File: src/rtl/mux4_rr_arbiter_pkg.sv
// Shared types and constants for the 4-way round-robin mux arbiter.
// Holds the FSM state encoding, requester count and the select width.
package mux4_rr_arbiter_pkg;

  localparam int N_REQ  = 4;
  localparam int ADDR_W = 2;

  typedef enum logic {
    ST_IDLE  = 1'b0,
    ST_GRANT = 1'b1
  } state_t;

  function automatic logic [N_REQ-1:0] onehot(input logic [ADDR_W-1:0] a);
    onehot = N_REQ'(1) << a;
  endfunction

endpackage

File: src/rtl/mux4_rr_arbiter_if.sv
// Request/grant bundle between the four requesters and the arbiter.
// The arbiter uses the slave modport; the requester side uses master.
interface mux4_rr_arbiter_if;
  import mux4_rr_arbiter_pkg::*;

  logic [N_REQ-1:0]  Req;
  logic [N_REQ-1:0]  Grant;
  logic [ADDR_W-1:0] Address;
  logic              Valid;

  modport master (output Req, input Grant, input Address, input Valid);
  modport slave  (input Req, output Grant, output Address, output Valid);

endinterface

File: src/rtl/rr_pick4.sv
// Combinational circular search: first set request after i_last, wrapping.
// Zero latency; no backpressure, o_found flags that any request is set.
module rr_pick4
  import mux4_rr_arbiter_pkg::*;
(
  input  logic [N_REQ-1:0]  i_req,
  input  logic [ADDR_W-1:0] i_last,
  output logic [ADDR_W-1:0] o_idx,
  output logic              o_found
);

  logic [2*N_REQ-1:0] w_dbl;
  logic [ADDR_W:0]    w_start;
  logic [N_REQ-1:0]   w_rot;
  logic [ADDR_W-1:0]  w_off;

  // Rotating a doubled copy puts index last+1 at bit 0 of w_rot.
  assign w_dbl   = {i_req, i_req};
  assign w_start = {1'b0, i_last} + 3'd1;
  assign w_rot   = w_dbl[w_start +: N_REQ];

  always_comb begin
    w_off = '0;
    for (int k = N_REQ - 1; k >= 0; k--) begin
      if (w_rot[k]) w_off = ADDR_W'(k);
    end
  end

  assign o_idx   = i_last + 2'd1 + w_off;
  assign o_found = |i_req;

endmodule

File: src/rtl/mux4_rr_arbiter.sv
// Round-robin owner selection for a shared 4:1 mux with bounded hold time.
// Req to Grant is one clock; a release hands over with no idle bubble.
module mux4_rr_arbiter
  import mux4_rr_arbiter_pkg::*;
#(
  parameter int HOLD_MAX = 8,
  parameter int CNT_W    = 8
) (
  input  logic                    clk,
  input  logic                    rst_n,
  mux4_rr_arbiter_if.slave        bus
);

  localparam logic [CNT_W-1:0] HOLD_C = CNT_W'(HOLD_MAX);

  state_t              r_state;
  logic [N_REQ-1:0]    r_grant;
  logic [ADDR_W-1:0]   r_addr;
  logic                r_valid;
  logic [CNT_W-1:0]    r_cnt;
  logic [ADDR_W-1:0]   r_last;

  logic [ADDR_W-1:0]   w_idx;
  logic                w_found;
  logic [N_REQ-1:0]    w_mreq;
  logic [ADDR_W-1:0]   w_midx;
  logic                w_mfound;
  logic                w_own;

  rr_pick4 u_pick (
    .i_req   (bus.Req),
    .i_last  (r_last),
    .o_idx   (w_idx),
    .o_found (w_found)
  );

  // Owner is masked out so a handover never re-picks the current owner.
  assign w_mreq = bus.Req & ~onehot(r_addr);

  rr_pick4 u_mpick (
    .i_req   (w_mreq),
    .i_last  (r_last),
    .o_idx   (w_midx),
    .o_found (w_mfound)
  );

  assign w_own = bus.Req[r_addr];

  always_ff @(posedge clk or negedge rst_n) begin
    if (!rst_n) begin
      r_state <= ST_IDLE;
      r_grant <= '0;
      r_addr  <= '0;
      r_valid <= 1'b0;
      r_cnt   <= '0;
      r_last  <= 2'd3;
    end else begin
      case (r_state)
        ST_IDLE: begin
          if (w_found) begin
            r_state <= ST_GRANT;
            r_grant <= onehot(w_idx);
            r_addr  <= w_idx;
            r_valid <= 1'b1;
            r_cnt   <= CNT_W'(1);
            r_last  <= w_idx;
          end
        end
        ST_GRANT: begin
          if ((!w_own || r_cnt >= HOLD_C) && w_mfound) begin
            r_grant <= onehot(w_midx);
            r_addr  <= w_midx;
            r_cnt   <= CNT_W'(1);
            r_last  <= w_midx;
          end else if (!w_own) begin
            r_state <= ST_IDLE;
            r_grant <= '0;
            r_valid <= 1'b0;
            r_cnt   <= '0;
          end else if (r_cnt < HOLD_C) begin
            r_cnt   <= r_cnt + 1'b1;
          end
        end
        default: r_state <= ST_IDLE;
      endcase
    end
  end

  assign bus.Grant   = r_grant;
  assign bus.Address = r_addr;
  assign bus.Valid   = r_valid;

endmodule

File: src/flat_wrapper.sv
// flat-port wrapper written by rule: the top's interface ports become plain ports
module mux4_rr_arbiter_flat import mux4_rr_arbiter_pkg::*;
#(
  parameter int HOLD_MAX = 8,
  parameter int CNT_W    = 8
)
  (clk, rst_n, bus_Req, bus_Grant, bus_Address, bus_Valid);
  mux4_rr_arbiter_if bus_i ();
  input  logic clk;
  input  logic rst_n;
  input wire logic [$bits(bus_i.Req)-1:0] bus_Req;
  output wire logic [$bits(bus_i.Grant)-1:0] bus_Grant;
  output wire logic [$bits(bus_i.Address)-1:0] bus_Address;
  output wire logic [$bits(bus_i.Valid)-1:0] bus_Valid;
  assign bus_i.Req = bus_Req;
  assign bus_Grant = bus_i.Grant;
  assign bus_Address = bus_i.Address;
  assign bus_Valid = bus_i.Valid;
  mux4_rr_arbiter #(.HOLD_MAX(HOLD_MAX), .CNT_W(CNT_W)) u_core (.clk(clk), .rst_n(rst_n), .bus(bus_i));
endmodule
File: config.mk
export PLATFORM = ihp-sg13g2
export DESIGN_NAME = mux4_rr_arbiter_flat
export DESIGN_NICKNAME = d
export VERILOG_FILES = /design/src/rtl/mux4_rr_arbiter_pkg.sv /design/src/rtl/mux4_rr_arbiter_if.sv /design/src/rtl/rr_pick4.sv /design/src/rtl/mux4_rr_arbiter.sv /design/src/flat_wrapper.sv
export SDC_FILE = /design/constraint.sdc
export NUM_CORES = 1
export LEC_CHECK = 0
export BUFFER_PORTS_ARGS = -buffer_cell sg13g2_buf_2
export CORE_MARGIN = 24
export CORE_UTILIZATION = 50
export CTS_BUF_LIST = sg13g2_buf_4 sg13g2_buf_8
export DETAILED_ROUTE_END_ITERATION = 16
export PLACE_DENSITY = 0.7
export SKIP_CTS_REPAIR_TIMING = 1
export SLEW_MARGIN = 20
export SYNTH_ARGS = -nofsm -noshare
export SYNTH_HDL_FRONTEND = slang
export SYNTH_HIERARCHICAL = 1
export SYNTH_SLANG_ARGS = --single-unit
File: constraint.sdc
create_clock -name clk -period 1.5 [get_ports clk]
set_clock_uncertainty 0.05 [all_clocks]
set_input_delay 0.375 -clock clk [delete_from_list [all_inputs] [get_ports clk]]
set_output_delay 0.375 -clock clk [all_outputs]
set_load 0.02 [all_outputs]
### Yosys cells after proc, flatten, opt, wreduce, memory -nomap -nowiden

Index checks and enable logic that the tools add are counted.
Widths: inputs -> output; s select.

* $add $sub $neg: 5
* multiply operators: 0
* muxes and demuxes: 30
* equal/unequal tests: 6
* reductions and logical operators: 9
* $lt $le $gt $ge: 3
* shifts and indexed selects: 5
* bitwise logic cells: 3
* div/mod/pow operators: 0

Operators with widths (count)
* $mux 8: 4
* $mux 2: 10
* $pmux 8 s2: 1
* $shiftx 8x4->4: 2
* $mux 4: 3
* $shl 1x2->4 const A: 3
* $add 8x1->8 const B: 1
* $ge 8x4->1 const B: 1
* $lt 8x4->1 const B: 1
* $ne 2x2->1 const B: 4
* $pmux 4 s2: 1
* $reduce_or 4->1: 2
* $mux 1: 7
* $reduce_and 2->1: 3
* $add 2x2->2: 2
* $and 4x4->4: 1
* $ne 4x4->1 const B: 1
* $not 4->4: 1
* $pmux 1 s2: 2
* $pmux 2 s2: 1
* $add 2x1->3 const B: 1
* $lt 2x3->1 const B: 1
* $ne 3x3->1 const B: 1
* $reduce_and 3->1: 1
* other kinds (6): 6

* logic and storage cells: 67
* register bits: 18
* memories kept: 0
* ROM bits: 0
* output and inout bits: 7
* bits in latches: 0
* bits of input ports: 6
* bits in writable memories: 0

### Depth between registers and ports, before layout

Gate-level depths: netlist of the first run.

* depth in word-level cells: 12
* depth in mapped cells: 10

### By module

Netlist of the first run, hierarchy kept.

Modules (own cells, without submodules)
* mux4_rr_arbiter: instances 1, area each 1774.4 um^2, cells an instance 106, seq. area each 881.8 um^2
* rr_pick4 at u_core.u_mpick: instances 1, area each 174.1 um^2, cells an instance 18, seq. area each 0.0 um^2
* rr_pick4 at u_core.u_pick: instances 1, area each 170.4 um^2, cells an instance 18, seq. area each 0.0 um^2

### Worst setup path after synthesis of the first run

OpenSTA, ideal clock, no wires.

* path type: reg-to-reg
* start: register u_core.r_addr[0], in the netlist u_core/bus.Address[0]
* end: register u_core.r_cnt[1]
* stages on the path, launching flop included: 8
* buffers on the path: 1
* path slack: 0.061 ns
* required time: 1.322 ns
* period minus slack after synthesis: 1.439 ns
* library setup time: 0.128 ns
* arrival time: 1.261 ns
* cell sequence: dfrbpq_1 buf_16 a21oi_1 or4_2 a21o_1 o21ai_1 a21oi_1 o21ai_1

* word-level cells in the longest chain between the ends: 7
* elaborated cells on any way between the ends: 14

Ends and longest elaborated chain
* from (decl): line mux4_rr_arbiter.sv:18 `logic [ADDR_W-1:0] r_addr;`
* from (signal assigned): line mux4_rr_arbiter.sv:63 `r_addr <= w_idx;`
* from (signal assigned): line mux4_rr_arbiter.sv:72 `r_addr <= w_midx;`
* $shl 1x2->4 (*): line mux4_rr_arbiter_pkg.sv:14 `onehot = N_REQ'(1) << a;`
* $not 4->4 (*): line mux4_rr_arbiter.sv:38 `assign w_mreq = bus.Req & ~onehot(r_addr);`
* $and 4x4->4 (*): line mux4_rr_arbiter.sv:38
* via u_core.w_mreq[3]: line mux4_rr_arbiter.sv:25 `logic [N_REQ-1:0] w_mreq;`
* $reduce_or 4->1 (*): line rr_pick4.sv:30 `assign o_found = |i_req;`
* via u_core.w_mfound: line mux4_rr_arbiter.sv:27 `logic w_mfound;`
* $logic_and 1x1->1 (*): line mux4_rr_arbiter.sv:70 `if ((!w_own || r_cnt >= HOLD_C) && w_mfound) begin`
* $ne 4x4->1 (no line) or $mux 8 (tied branches)
* $reduce_and 2->1 (no line) or $pmux 8 s2 (tied branches)
* to (signal assigned): line mux4_rr_arbiter.sv:81 `r_cnt <= r_cnt + 1'b1;`
* to (decl): line mux4_rr_arbiter.sv:20 `logic [CNT_W-1:0] r_cnt;`

Mark *: on every way through the listed nets, which the timed path passes. The rest lies on a longest branch. The select of a mux whose other input is x is not followed.
A chain may end at the register's enable or synchronous reset.

### Final worst setup path of the first run

* start: register u_core.r_addr[0], in the netlist u_core/bus.Address[0]
* end: register u_core.r_grant[3], in the netlist u_core/bus.Grant[3]

* word-level cells in the longest chain between the ends: 12
* elaborated cells on any way between the ends: 20

Ends and longest elaborated chain
* $shl 1x2->4 (*): line mux4_rr_arbiter_pkg.sv:14
* $not 4->4 (*): line mux4_rr_arbiter.sv:38
* $and 4x4->4 (*): line mux4_rr_arbiter.sv:38
* via u_core.w_mreq[0]: line mux4_rr_arbiter.sv:25
* $shiftx 8x4->4 (*): line rr_pick4.sv:20 `assign w_rot = w_dbl[w_start +: N_REQ];`
* $mux 2 (3 in series): line rr_pick4.sv:25 `if (w_rot[k]) w_off = ADDR_W'(k);`
* $mux 2 (*): line rr_pick4.sv:25
* $add 2x2->2 (*): line rr_pick4.sv:29 `assign o_idx = i_last + 2'd1 + w_off;`
* via u_core.w_midx[0]: line mux4_rr_arbiter.sv:26 `logic [ADDR_W-1:0] w_midx;`
* $shl 1x2->4 (*): line mux4_rr_arbiter_pkg.sv:14
* $mux 4 (*): line mux4_rr_arbiter.sv:70
* $pmux 4 s2 (*): line mux4_rr_arbiter.sv:58 `case (r_state)`
* to (signal assigned): line mux4_rr_arbiter.sv:62 `r_grant <= onehot(w_idx);`
* to (signal assigned): line mux4_rr_arbiter.sv:71 `r_grant <= onehot(w_midx);`
* to (decl): line mux4_rr_arbiter.sv:17 `logic [N_REQ-1:0] r_grant;`

Marked as above.

==> results of run 1 <==
kinds of logic after synthesis:
logic type,count (synthesis),synth area share (%)
simple gates,51,22.1
compound gates,45,20.5
buf+inv,19,7.45
flops,18,41.6
mux,7,6.94
xor+xnor,2,1.37
power by group through the flow:
stage	logic, mW	registers, mW	clock network (mW)
floorplan	0.698	0.949	0
global placement	0.916	0.936	0
detailed placement	0.955	0.940	0
CTS	0.957	0.932	0.239
global route	1.06	0.955	0.260
finish	0.960	0.939	0.231
final cells by class:
cell class / instances / share of cell area [%]
clock inverter: 2 / 0.441
inverter: 17 / 3.97
timing repair buffer: 39 / 12.8
sequential: 18 / 35.9
multi-input combinational: 105 / 44.0
clock buffer: 5 / 2.94
metrics by stage:
stage | TNS (ns) | hold WS (ns)
finish | 0 | 0.235
global route | 0 | 0.251
CTS | 0 | 0.239
detailed placement | -0.0565 | 0.221
global placement | 0 | 0.216
floorplan | 0 | 0.204
critical path: cells and delay by family (launching register included):
| family | cells | cell delay, ns |
|---|---|---|
| AO/OA/AOI/OAI | 4 | 0.51 |
| flip-flops | 1 | 0.24 |
| buffers and inverters | 2 | 0.18 |
| AND/OR/NAND/NOR | 2 | 0.16 |
| multiplexers | 1 | 0.12 |
cells in the mapped netlist (2+ instances only):
master,count,area (µm²)
and2_1,6,54.4
nand2_1,13,94.3
or2_1,3,27.2
a21o_1,4,50.8
xor2_1,2,29.0
nor2b_1,3,27.2
nand3_1,3,27.2
nor2b_2,2,25.4
dfrbpq_1,18,882
nor2_1,8,58.1
nand4_1,2,21.8
nand2b_1,5,45.4
a21oi_1,13,118
mux2_1,6,109
o21ai_1,21,191
a22oi_1,7,75.9
inv_1,16,87.1
state kept, by name, indices dropped and copies added (netlist names):
name	cells
u_core/bus.Address	2
u_core/bus.Grant	4
u_core/bus.Valid	1
u_core/r_cnt	8
u_core/r_last	2
u_core/r_state	1
final timing paths:
kind,startpoint,end,slack [ns],depth (start not counted)
setup / recovery,u_core/bus.Address[0]$_DFFE_PN0P_,u_core/bus.Grant[3]$_DFFE_PN0P_,0.12,9
hold / removal,u_core/r_cnt[7]$_DFFE_PN0P_,u_core/r_cnt[7]$_DFFE_PN0P_,0.23,1
setup reg to reg,u_core/bus.Address[0]$_DFFE_PN0P_,u_core/bus.Grant[3]$_DFFE_PN0P_,0.12,9
hold reg to reg,u_core/r_cnt[7]$_DFFE_PN0P_,u_core/r_cnt[7]$_DFFE_PN0P_,0.23,1
max in group asynchronous,rst_n,u_core/r_cnt[6]$_DFFE_PN0P_,0.76,2
min in group asynchronous,rst_n,u_core/bus.Grant[1]$_DFFE_PN0P_,0.35,1
routing by layer:
layer   vias to the layer above  track usage, %  share of wire (%)
Metal1                      598               -                  -
Metal2                      489            11.4                 51
Metal3                       54            6.53                 42
Metal4                        2           0.227                6.7
Metal5                        -               0                  0
==> impl_metrics.csv, run 1 <==
group,metric,value,unit
pwr,ir_worst_vdd,6.24,mV
logic_synthesis,avgSynthCellArea,14.9,µm²
sta,final-hold-violation-count,0,
critical_path,cp-end-kind,"flop",
floorplanning,coreArea,3920,µm²
clock_network,root_buffer,"buf_4",
drt,wl_per_cell,20.4,µm
pwr,internal_power,1.43,mW
layout,multiInputGateArea,1090,µm²
pwr,pwr-share-comb,45.1,%
critical_path,cp_common_cell,"o21ai_1",
placed_design,io_buffers,12,
layout,fin_area,2470,µm²
sta,setup_violations,0,
sta,fmax,0.725,GHz
global_route,track_usage,4.38,%
sta,tightest_slew,0.235,ns
sta,rsz0062_at_grt,"false",
clock_network,clk_latency,0.18,ns
status,status,"complete, no violations",
drt,drcViolationCount,0,
global_route,overflow,0,
drt,wl_metal4,254,µm
critical_path,cp_slowest_cell,"dfrbpq_2",
layout,area_growth,16.4,%
layout,mostFrequentLayoutCells,"o21ai_1 (21), buf_1 (21), inv_1 (18), buf_2 (18), dfrbpq_1 (16)",
critical_path,path_cells,"o21ai_1 -> inv_1 -> buf_1 -> nand2_1 -> a21oi_1 -> o21ai_1 -> nand2_1 -> o21ai_1 -> mux2_1",
sta,drv_slew,0,
pwr,seqPwrFrac,44.1,%
logic_synthesis,synthFlopType,"dfrbpq_1",
pwr,total_power,2.13,mW
global_route,grt_pass1_wl,6170,µm
logic_synthesis,synth_nets,148,
critical_path,cp.required,1.51,ns
global_route,grt_start_max_net_pins,9,
layout,seq_area,885,µm²
layout,drive_above_1_share,16.7,%
clock_network,cts_buffers,5,
clock_network,cts.sinks,18,
placed_design,place_congestion,0.493,
layout,final_util,63.0,%
layout,n_fill_cell,217,
drt,metal3_length,1610,µm
sta,timing.final.ws_setup,0.120,ns
sta,fin_crit,1.38,ns
global_route,grt_pass1_vias,1065,
clock_network,clockBufferDepth,2,
drt,viasPerCell,6.15,
logic_synthesis,ys_seq_area_share,41.6,%
pwr,switching_share,32.8,%
drt,drtIter0Drc,89,
drt,first_pass_iters,4,
critical_path,crit_arrival,1.39,ns
logic_synthesis,synth.distinct_cells,27,
pwr,p_switching,0.698,mW
logic_synthesis,synth_area,2120,µm²
pwr,clockPowerShare,10.9,%
logic_synthesis,synthCells,142,
sta,max_slew_margin,90.6,%
pwr,power_leakage,102,nW
floorplanning,die_w,113,µm
critical_path,path_class,"reg2reg",
floorplanning,die_area,12800,µm²
logic_synthesis,ys_warn_count,6,
job,maxCapViolCount,0,
placed_design,post-dp-hpwl,3100,µm
layout,stdcell_count,186,
clock_network,clk_pin_slew,0.04,ns
drt,wl,3790,µm
hold_path,hold_path.class,"reg2reg",
clock_network,cts_tree,"done",
pwr,power.density,863,nW/µm²
placed_design,placed_cells,179,
floorplanning,fp.dieH,113,µm
layout,nets,192,
layout,antennaDiodeCount,0,
critical_path,max_stage_delay,0.24,ns
placed_design,placed_cell_area,2380,µm²
drt,ant_nets,0,
floorplanning,initial_utilization,54.1,%
critical_path,cp_max_fo,8,
floorplanning,pin_count,13,
floorplanning,taps,0,
floorplanning,rows,16,
clock_network,cts_htree_levels,2,
drt,vias,1143,
placed_design,place_ws,-0.0308,ns
critical_path,cp-start-kind,"flop",
global_route,antenna_found_initial,0,
sta,timing.final.crit_share,92.0,%
drt,wl_metal2,1930,µm
sta,drv_fanout,0,
logic_synthesis,ys_ff_latch,18,
Power figures use the tool's default switching activity.
==> inputs of run 2 (changes only) <==
Settings changed: ABC_AREA set to 1, CTS_CLUSTER_DIAMETER set to 50, PLACE_DENSITY 0.7 to 0.69.
==> run 2 against run 1 <==
The run now ends with setup timing unresolved. Count of clock-buffer cells in the layout stayed put. Maximum frequency shrank 9.8%. Critical path depth grew 6. Via count grew 33%. First-iteration DRC count is 13% lower. Worst hold slack worse by 0.0043 ns.
==> impl_metrics.csv, run 2 <==
group,metric,value,unit
layout,area_growth,22.2,%
logic_synthesis,yosysTopAreaCell,"dfrbpq_1",
sta,timing.final.ws_setup,-0.0293,ns
sta,drv_slew,0,
clock_network,root_buffer,"buf_4",
logic_synthesis,synth_commonest_cells,"nand2_1 (63), nand2_2 (29), nand3_1 (25), dfrbpq_1 (18), inv_1 (16)",
floorplanning,coreArea,4930,µm²
hold_path,holdCritStartpoint,"u_core/r_cnt[5]$_DFFE_PN0P_",
placed_design,post-dp-hpwl,3850,µm
critical_path,cp-start-kind,"flop",
global_route,grt_start_max_net_pins,9,
critical_path,cp.required,1.52,ns
logic_synthesis,synth.distinct_cells,23,
global_route,overflow,0,
clock_network,cts_htree_levels,2,
logic_synthesis,synthTopCellsByArea,"dfrbpq_1 (34%), nand2_1 (17%), nand2_2 (12%)",
logic_synthesis,synth_top_cell_area_share,33.6,%
critical_path,max_stage_delay,0.22,ns
clock_network,cts_tree,"done",
floorplanning,initial_utilization,53.3,%
critical_path,path_class,"reg2reg",
placed_design,placed_cell_area,2960,µm²
clock_network,cts.sinks,18,
global_route,grt_pass1_wl,7930,µm
drt,viasPerCell,5.55,
layout,final_common_cell,"nand2_1",
drt,drcViolationCount,0,
logic_synthesis,synthCells,217,
floorplanning,taps,0,
sta,max_slew_margin,91.7,%
critical_path,crit_buf_inv,1,
critical_path,path_cells,"buf_2 -> a21oi_2 -> nand2_2 -> nand3_1 -> nand2_1 -> nand2_2 -> nand3_1 -> nand2_2 -> nand3_1 -> nand2_2 -> nand2_2 -> or2_1 -> o21ai_1 -> nand2_1 -> nand2_1",
clock_network,clk_pin_slew,0.04,ns
critical_path,cp-end-kind,"flop",
floorplanning,die_w,120,µm
critical_path,crit_arrival,1.55,ns
sta,drv_fanout,0,
drt,wl,4920,µm
logic_synthesis,ys_ff_latch,18,
critical_path,r2r_start,"u_core/bus.Address[1]$_DFFE_PN0P_",
critical_path,cp_top_family,"simple AND/OR/NAND/NOR gates",
sta,final-hold-violation-count,0,
critical_path,crit_start,"u_core/bus.Address[1]$_DFFE_PN0P_",
floorplanning,pin_count,13,
layout,n_fill_cell,269,
sta,rsz0062_at_grt,"true",
sta,timing.final.crit_share,102,%
sta,setup_violations,2,
status,violations,"setup timing",
job,maxCapViolCount,0,
layout,stdcell_count,273,
layout,mostFrequentLayoutCells,"nand2_1 (53), nand2_2 (39), buf_1 (30), nand3_1 (25)",
layout,fin_area,3210,µm²
logic_synthesis,avgSynthCellArea,12.1,µm²
global_route,track_usage,4.75,%
logic_synthesis,synth_area,2630,µm²
drt,wl_per_cell,18.0,µm
sta,tightest_slew,0.208,ns
placed_design,place_congestion,0.470,
floorplanning,fp.dieH,120,µm
critical_path,cp_slowest_cell,"dfrbpq_2",
drt,first_pass_iters,4,
clock_network,cts_buffers,5,
critical_path,r2r_slack,-0.03,ns
logic_synthesis,ys_seq_area_share,33.6,%
layout,drive_above_1_share,32.6,%
hold_path,hold_path.class,"reg2reg",
placed_design,placed_cells,252,
drt,vias,1515,
global_route,antenna_found_initial,0,
status,status,"finished with violations",
layout,regMostFlops,"u_core/r_cnt",
logic_synthesis,synth_nets,223,
layout,antennaDiodeCount,0,
floorplanning,die_area,14500,µm²
global_route,grt_pass1_vias,1429,
layout,largest_reg_flops,8,
drt,ant_nets,0,
sta,fmax,0.654,GHz
placed_design,io_buffers,12,
critical_path,cp_common_cell,"nand2_2",
layout,nets,278,
pwr,ir_worst_vdd,13.6,mV
pwr,power.density,968,nW/µm²
placed_design,place_ws,-0.175,ns
critical_path,cp_max_fo,5,
logic_synthesis,synthFlopType,"dfrbpq_1",
sta,fin_crit,1.53,ns
drt,drtIter0Drc,77,
clock_network,clockBufferDepth,2,
floorplanning,rows,18,
logic_synthesis,ys_warn_count,6,
clock_network,clk_latency,0.19,ns
pwr,power_leakage,126,nW
logic_synthesis,yosysMostFrequentCell,"nand2_1",
[run 2: cell count changes in the layout (fill, tap and decap cells not counted), sizes merged, moves of 6 or more]
cell	delta
a22oi	-7
a21oi	-8
nand2	+79
inv	+12
o21ai	-9
nor2	+6
buf	+10
mux2	-6
nand3	+22
[run 2: metal layers]
metal	up-vias	global-route usage [%]	wire, µm
Metal5	-	0	0
Metal4	0	0.230	267
Metal3	51	6.27	1730
Metal2	648	13.4	2920
Metal1	816	-	-
[run 2: cells by family after synthesis]
| family | after synthesis | synth area share [%] |
|---|---|---|
| compound gates | 17 | 5.87 |
| xor+xnor | 5 | 2.76 |
| buf+inv | 29 | 8.49 |
| flops | 18 | 33.6 |
| simple gates | 148 | 49.3 |
[run 2: area by class of cell]
cell class / count / area (µm²) / area share, %
Multi-Input combinational cell: 170 / 1580 / 49.1
Inverter: 28 / 225 / 7.01
Sequential cell: 18 / 885 / 27.6
Clock inverter: 3 / 16.3 / 0.509
Timing Repair Buffer: 49 / 434 / 13.5
Clock buffer: 5 / 72.6 / 2.26
[run 2: metrics by stage]
step	hold WS [ns]	total power, mW	utilization, %	TNS [ns]
finish	0.230	3.11	65.1	-0.0311
global route	0.247	3.37	65.1	-0.892
CTS	0.234	2.97	61.9	-0.446
detailed placement	0.220	2.72	60.1	-1.23
global placement	0.215	2.66	60.1	-0.846
floorplan	0.204	2.27	-	0
[run 2: worst paths after layout]
kind                                                endpoint  depth (start not counted)
min in group asynchronous  u_core/bus.Address[1]$_DFFE_PN0P_                          1
max                          u_core/bus.Grant[2]$_DFFE_PN0P_                         15
min                              u_core/r_cnt[5]$_DFFE_PN0P_                          1
max reg2reg                  u_core/bus.Grant[2]$_DFFE_PN0P_                         15
max in group asynchronous        u_core/r_cnt[4]$_DFFE_PN0P_                          2
min reg2reg                      u_core/r_cnt[5]$_DFFE_PN0P_                          1
[run 2: power breakdown]
part           switching, mW  total, mW  internal, mW
combinational           1.16       1.92         0.759
sequential            0.0715      0.949         0.878
clock                  0.112      0.241         0.128
[run 2: worst register-to-register path: cells and delay by family (launching register included)]
kind | cells | stage delay (ns)
AOI/OAI and AO/OA | 2 | 0.19
and+or+nand+nor | 12 | 0.85
buffers and inverters | 1 | 0.09
DFF | 1 | 0.22
==> inputs of run 3 (changes only) <==
Settings changed: MAX_ROUTING_LAYER set to Metal4.
==> run 3 against run 2 <==
The run still ends with setup timing unresolved. Cell count unchanged. Setup slack got worse by 0.0016 ns. Power about the same. Critical path depth increased by 1. Core utilization unchanged. Combinational power about the same. Wire length increased by 0.22%. Sequential cell count unchanged. Die area unchanged. Critical path type is now in2reg. Largest power group unchanged. Highest routed layer unchanged.
==> impl_metrics.csv, run 3 (synthesis results as in run 2) <==
group,metric,value,unit
drt,viasPerCell,5.56,
critical_path,cp-start-kind,"primary input",
critical_path,rr_worst_depth,15,
layout,drive_above_1_share,32.6,%
sta,tightest_slew,0.208,ns
critical_path,r2r_slack,-0.03,ns
pwr,ir_worst_vdd,13.6,mV
sta,drv_slew,0,
layout,largest_reg_flops,8,
floorplanning,die_w,120,µm
floorplanning,initial_utilization,53.3,%
layout,area_growth,22.2,%
drt,ant_nets,0,
layout,nets,278,
critical_path,crit_arrival,1.55,ns
drt,vias,1518,
floorplanning,pin_count,13,
sta,fin_crit,1.53,ns
layout,mostFrequentLayoutCells,"nand2_1 (53), nand2_2 (39), buf_1 (30), nand3_1 (25)",
floorplanning,coreArea,4930,µm²
floorplanning,taps,0,
global_route,overflow,0,
hold_path,holdCritStartpoint,"u_core/r_cnt[5]$_DFFE_PN0P_",
status,violations,"setup timing",
floorplanning,rows,18,
floorplanning,die_area,14500,µm²
hold_path,whs_path_depth,1,
drt,wl_per_cell,18.1,µm
clock_network,cts_htree_levels,2,
clock_network,cts_tree,"done",
layout,final_util,65.1,%
sta,setup_violations,1,
drt,wl,4930,µm
pwr,power_leakage,126,nW
sta,fin_hold_ws,0.229,ns
critical_path,path_class,"in2reg",
clock_network,root_buffer,"buf_4",
critical_path,r2r_start,"u_core/bus.Address[1]$_DFFE_PN0P_",
floorplanning,fp.dieH,120,µm
sta,rsz0062_at_grt,"true",
global_route,grt_pass1_wl,7930,µm
critical_path,cp_max_fo,4,
sta,drv_fanout,0,
drt,first_pass_iters,4,
clock_network,clockBufferDepth,2,
layout,n_fill_cell,269,
clock_network,cts.sinks,18,
placed_design,place_congestion,0.576,
clock_network,clk_latency,0.19,ns
layout,seq_area,885,µm²
layout,antennaDiodeCount,0,
drt,drcViolationCount,0,
critical_path,r2r-end,"u_core/bus.Grant[2]$_DFFE_PN0P_",
sta,fmax,0.653,GHz
hold_path,hold_path.class,"reg2reg",
layout,multiInputGateArea,1580,µm²
hold_path,min_to,"u_core/r_cnt[5]$_DFFE_PN0P_",
sta,final-hold-violation-count,0,
job,maxCapViolCount,0,
status,status,"finished with violations",
sta,timing.final.ws_setup,-0.0309,ns
sta,timing.final.crit_share,102,%
sta,max_slew_margin,91.7,%
critical_path,cp.required,1.52,ns
pwr,power.density,968,nW/µm²
global_route,antenna_found_initial,0,
global_route,grt_start_max_net_pins,9,
layout,final_common_cell,"nand2_1",
layout,regMostFlops,"u_core/r_cnt",
clock_network,cts_buffers,5,
drt,drtIter0Drc,83,
placed_design,io_buffers,12,
critical_path,cp-end-kind,"flop",
global_route,grt_pass1_vias,1442,
global_route,track_usage,6.61,%
clock_network,clk_pin_slew,0.04,ns
placed_design,post-dp-hpwl,3850,µm
[run 3: routing by layer]
metal   track usage (%)  routed length [µm]
Metal2             13.4                2950
Metal3             6.27                1730
Metal4            0.230                 250
Metal5                -                   0
[run 3: through the flow]
step / setup TNS, ns / instances / setup WS, ns / cell area (µm²) / power, mW
2_1_floorplan: 0 / 217 / 0.0103 / 2650 / 2.27
3_3_place_gp: -0.846 / 252 / -0.127 / 2960 / 2.66
3_5_place_dp: -1.23 / 252 / -0.175 / 2960 / 2.72
4_1_cts: -0.446 / 260 / -0.0890 / 3050 / 2.97
5_1_grt: -0.893 / 273 / -0.158 / 3210 / 3.37
6_report: -0.0309 / 273 / -0.0309 / 3210 / 3.11
[run 3: layout make-up]
| class | instances | area share (%) |
|---|---|---|
| clock buffer | 5 | 2.26 |
| inverter | 28 | 7.01 |
| timing repair buffer | 49 | 13.5 |
| clock inverter | 3 | 0.509 |
| multi-input combinational | 170 | 49.1 |
| sequential | 18 | 27.6 |
[run 3: worst max path at each step]
stage	slack [ns]	cells after the start	start	to
4_1_cts	-0.09	14	u_core/bus.Address[1]$_DFFE_PN0P_	u_core/bus.Grant[3]$_DFFE_PN0P_
2_1_floorplan	0.01	16	u_core/bus.Address[1]$_DFFE_PN0P_	u_core/bus.Grant[2]$_DFFE_PN0P_
3_5_place_dp	-0.17	16	bus_Req[3]	u_core/bus.Grant[3]$_DFFE_PN0P_
3_3_place_gp	-0.13	18	bus_Req[3]	u_core/bus.Grant[2]$_DFFE_PN0P_
6_report	-0.03	16	bus_Req[0]	u_core/bus.Grant[2]$_DFFE_PN0P_
5_1_grt	-0.16	15	u_core/bus.Address[1]$_DFFE_PN0P_	u_core/bus.Grant[2]$_DFFE_PN0P_
[run 3: critical path, cell delays in order]
cell and delay (ns):
buf_2 0.06, inv_1 0.05, a21oi_2 0.10, nand2_1 0.09
nand3_1 0.08, nand2_2 0.08, nand2_2 0.04, nand3_1 0.10
nand2_2 0.06, nand3_1 0.09, nand2_2 0.06, nand2_2 0.06
or2_1 0.12, o21ai_1 0.09, nand2_1 0.07, nand2_1 0.03
[run 3: report_power, final]
| group | switching (mW) | internal, mW |
|---|---|---|
| Clock | 0.112 | 0.128 |
| Sequential | 0.0711 | 0.878 |
| Combinational | 1.16 | 0.759 |
| Total | 1.34 | 1.77 |
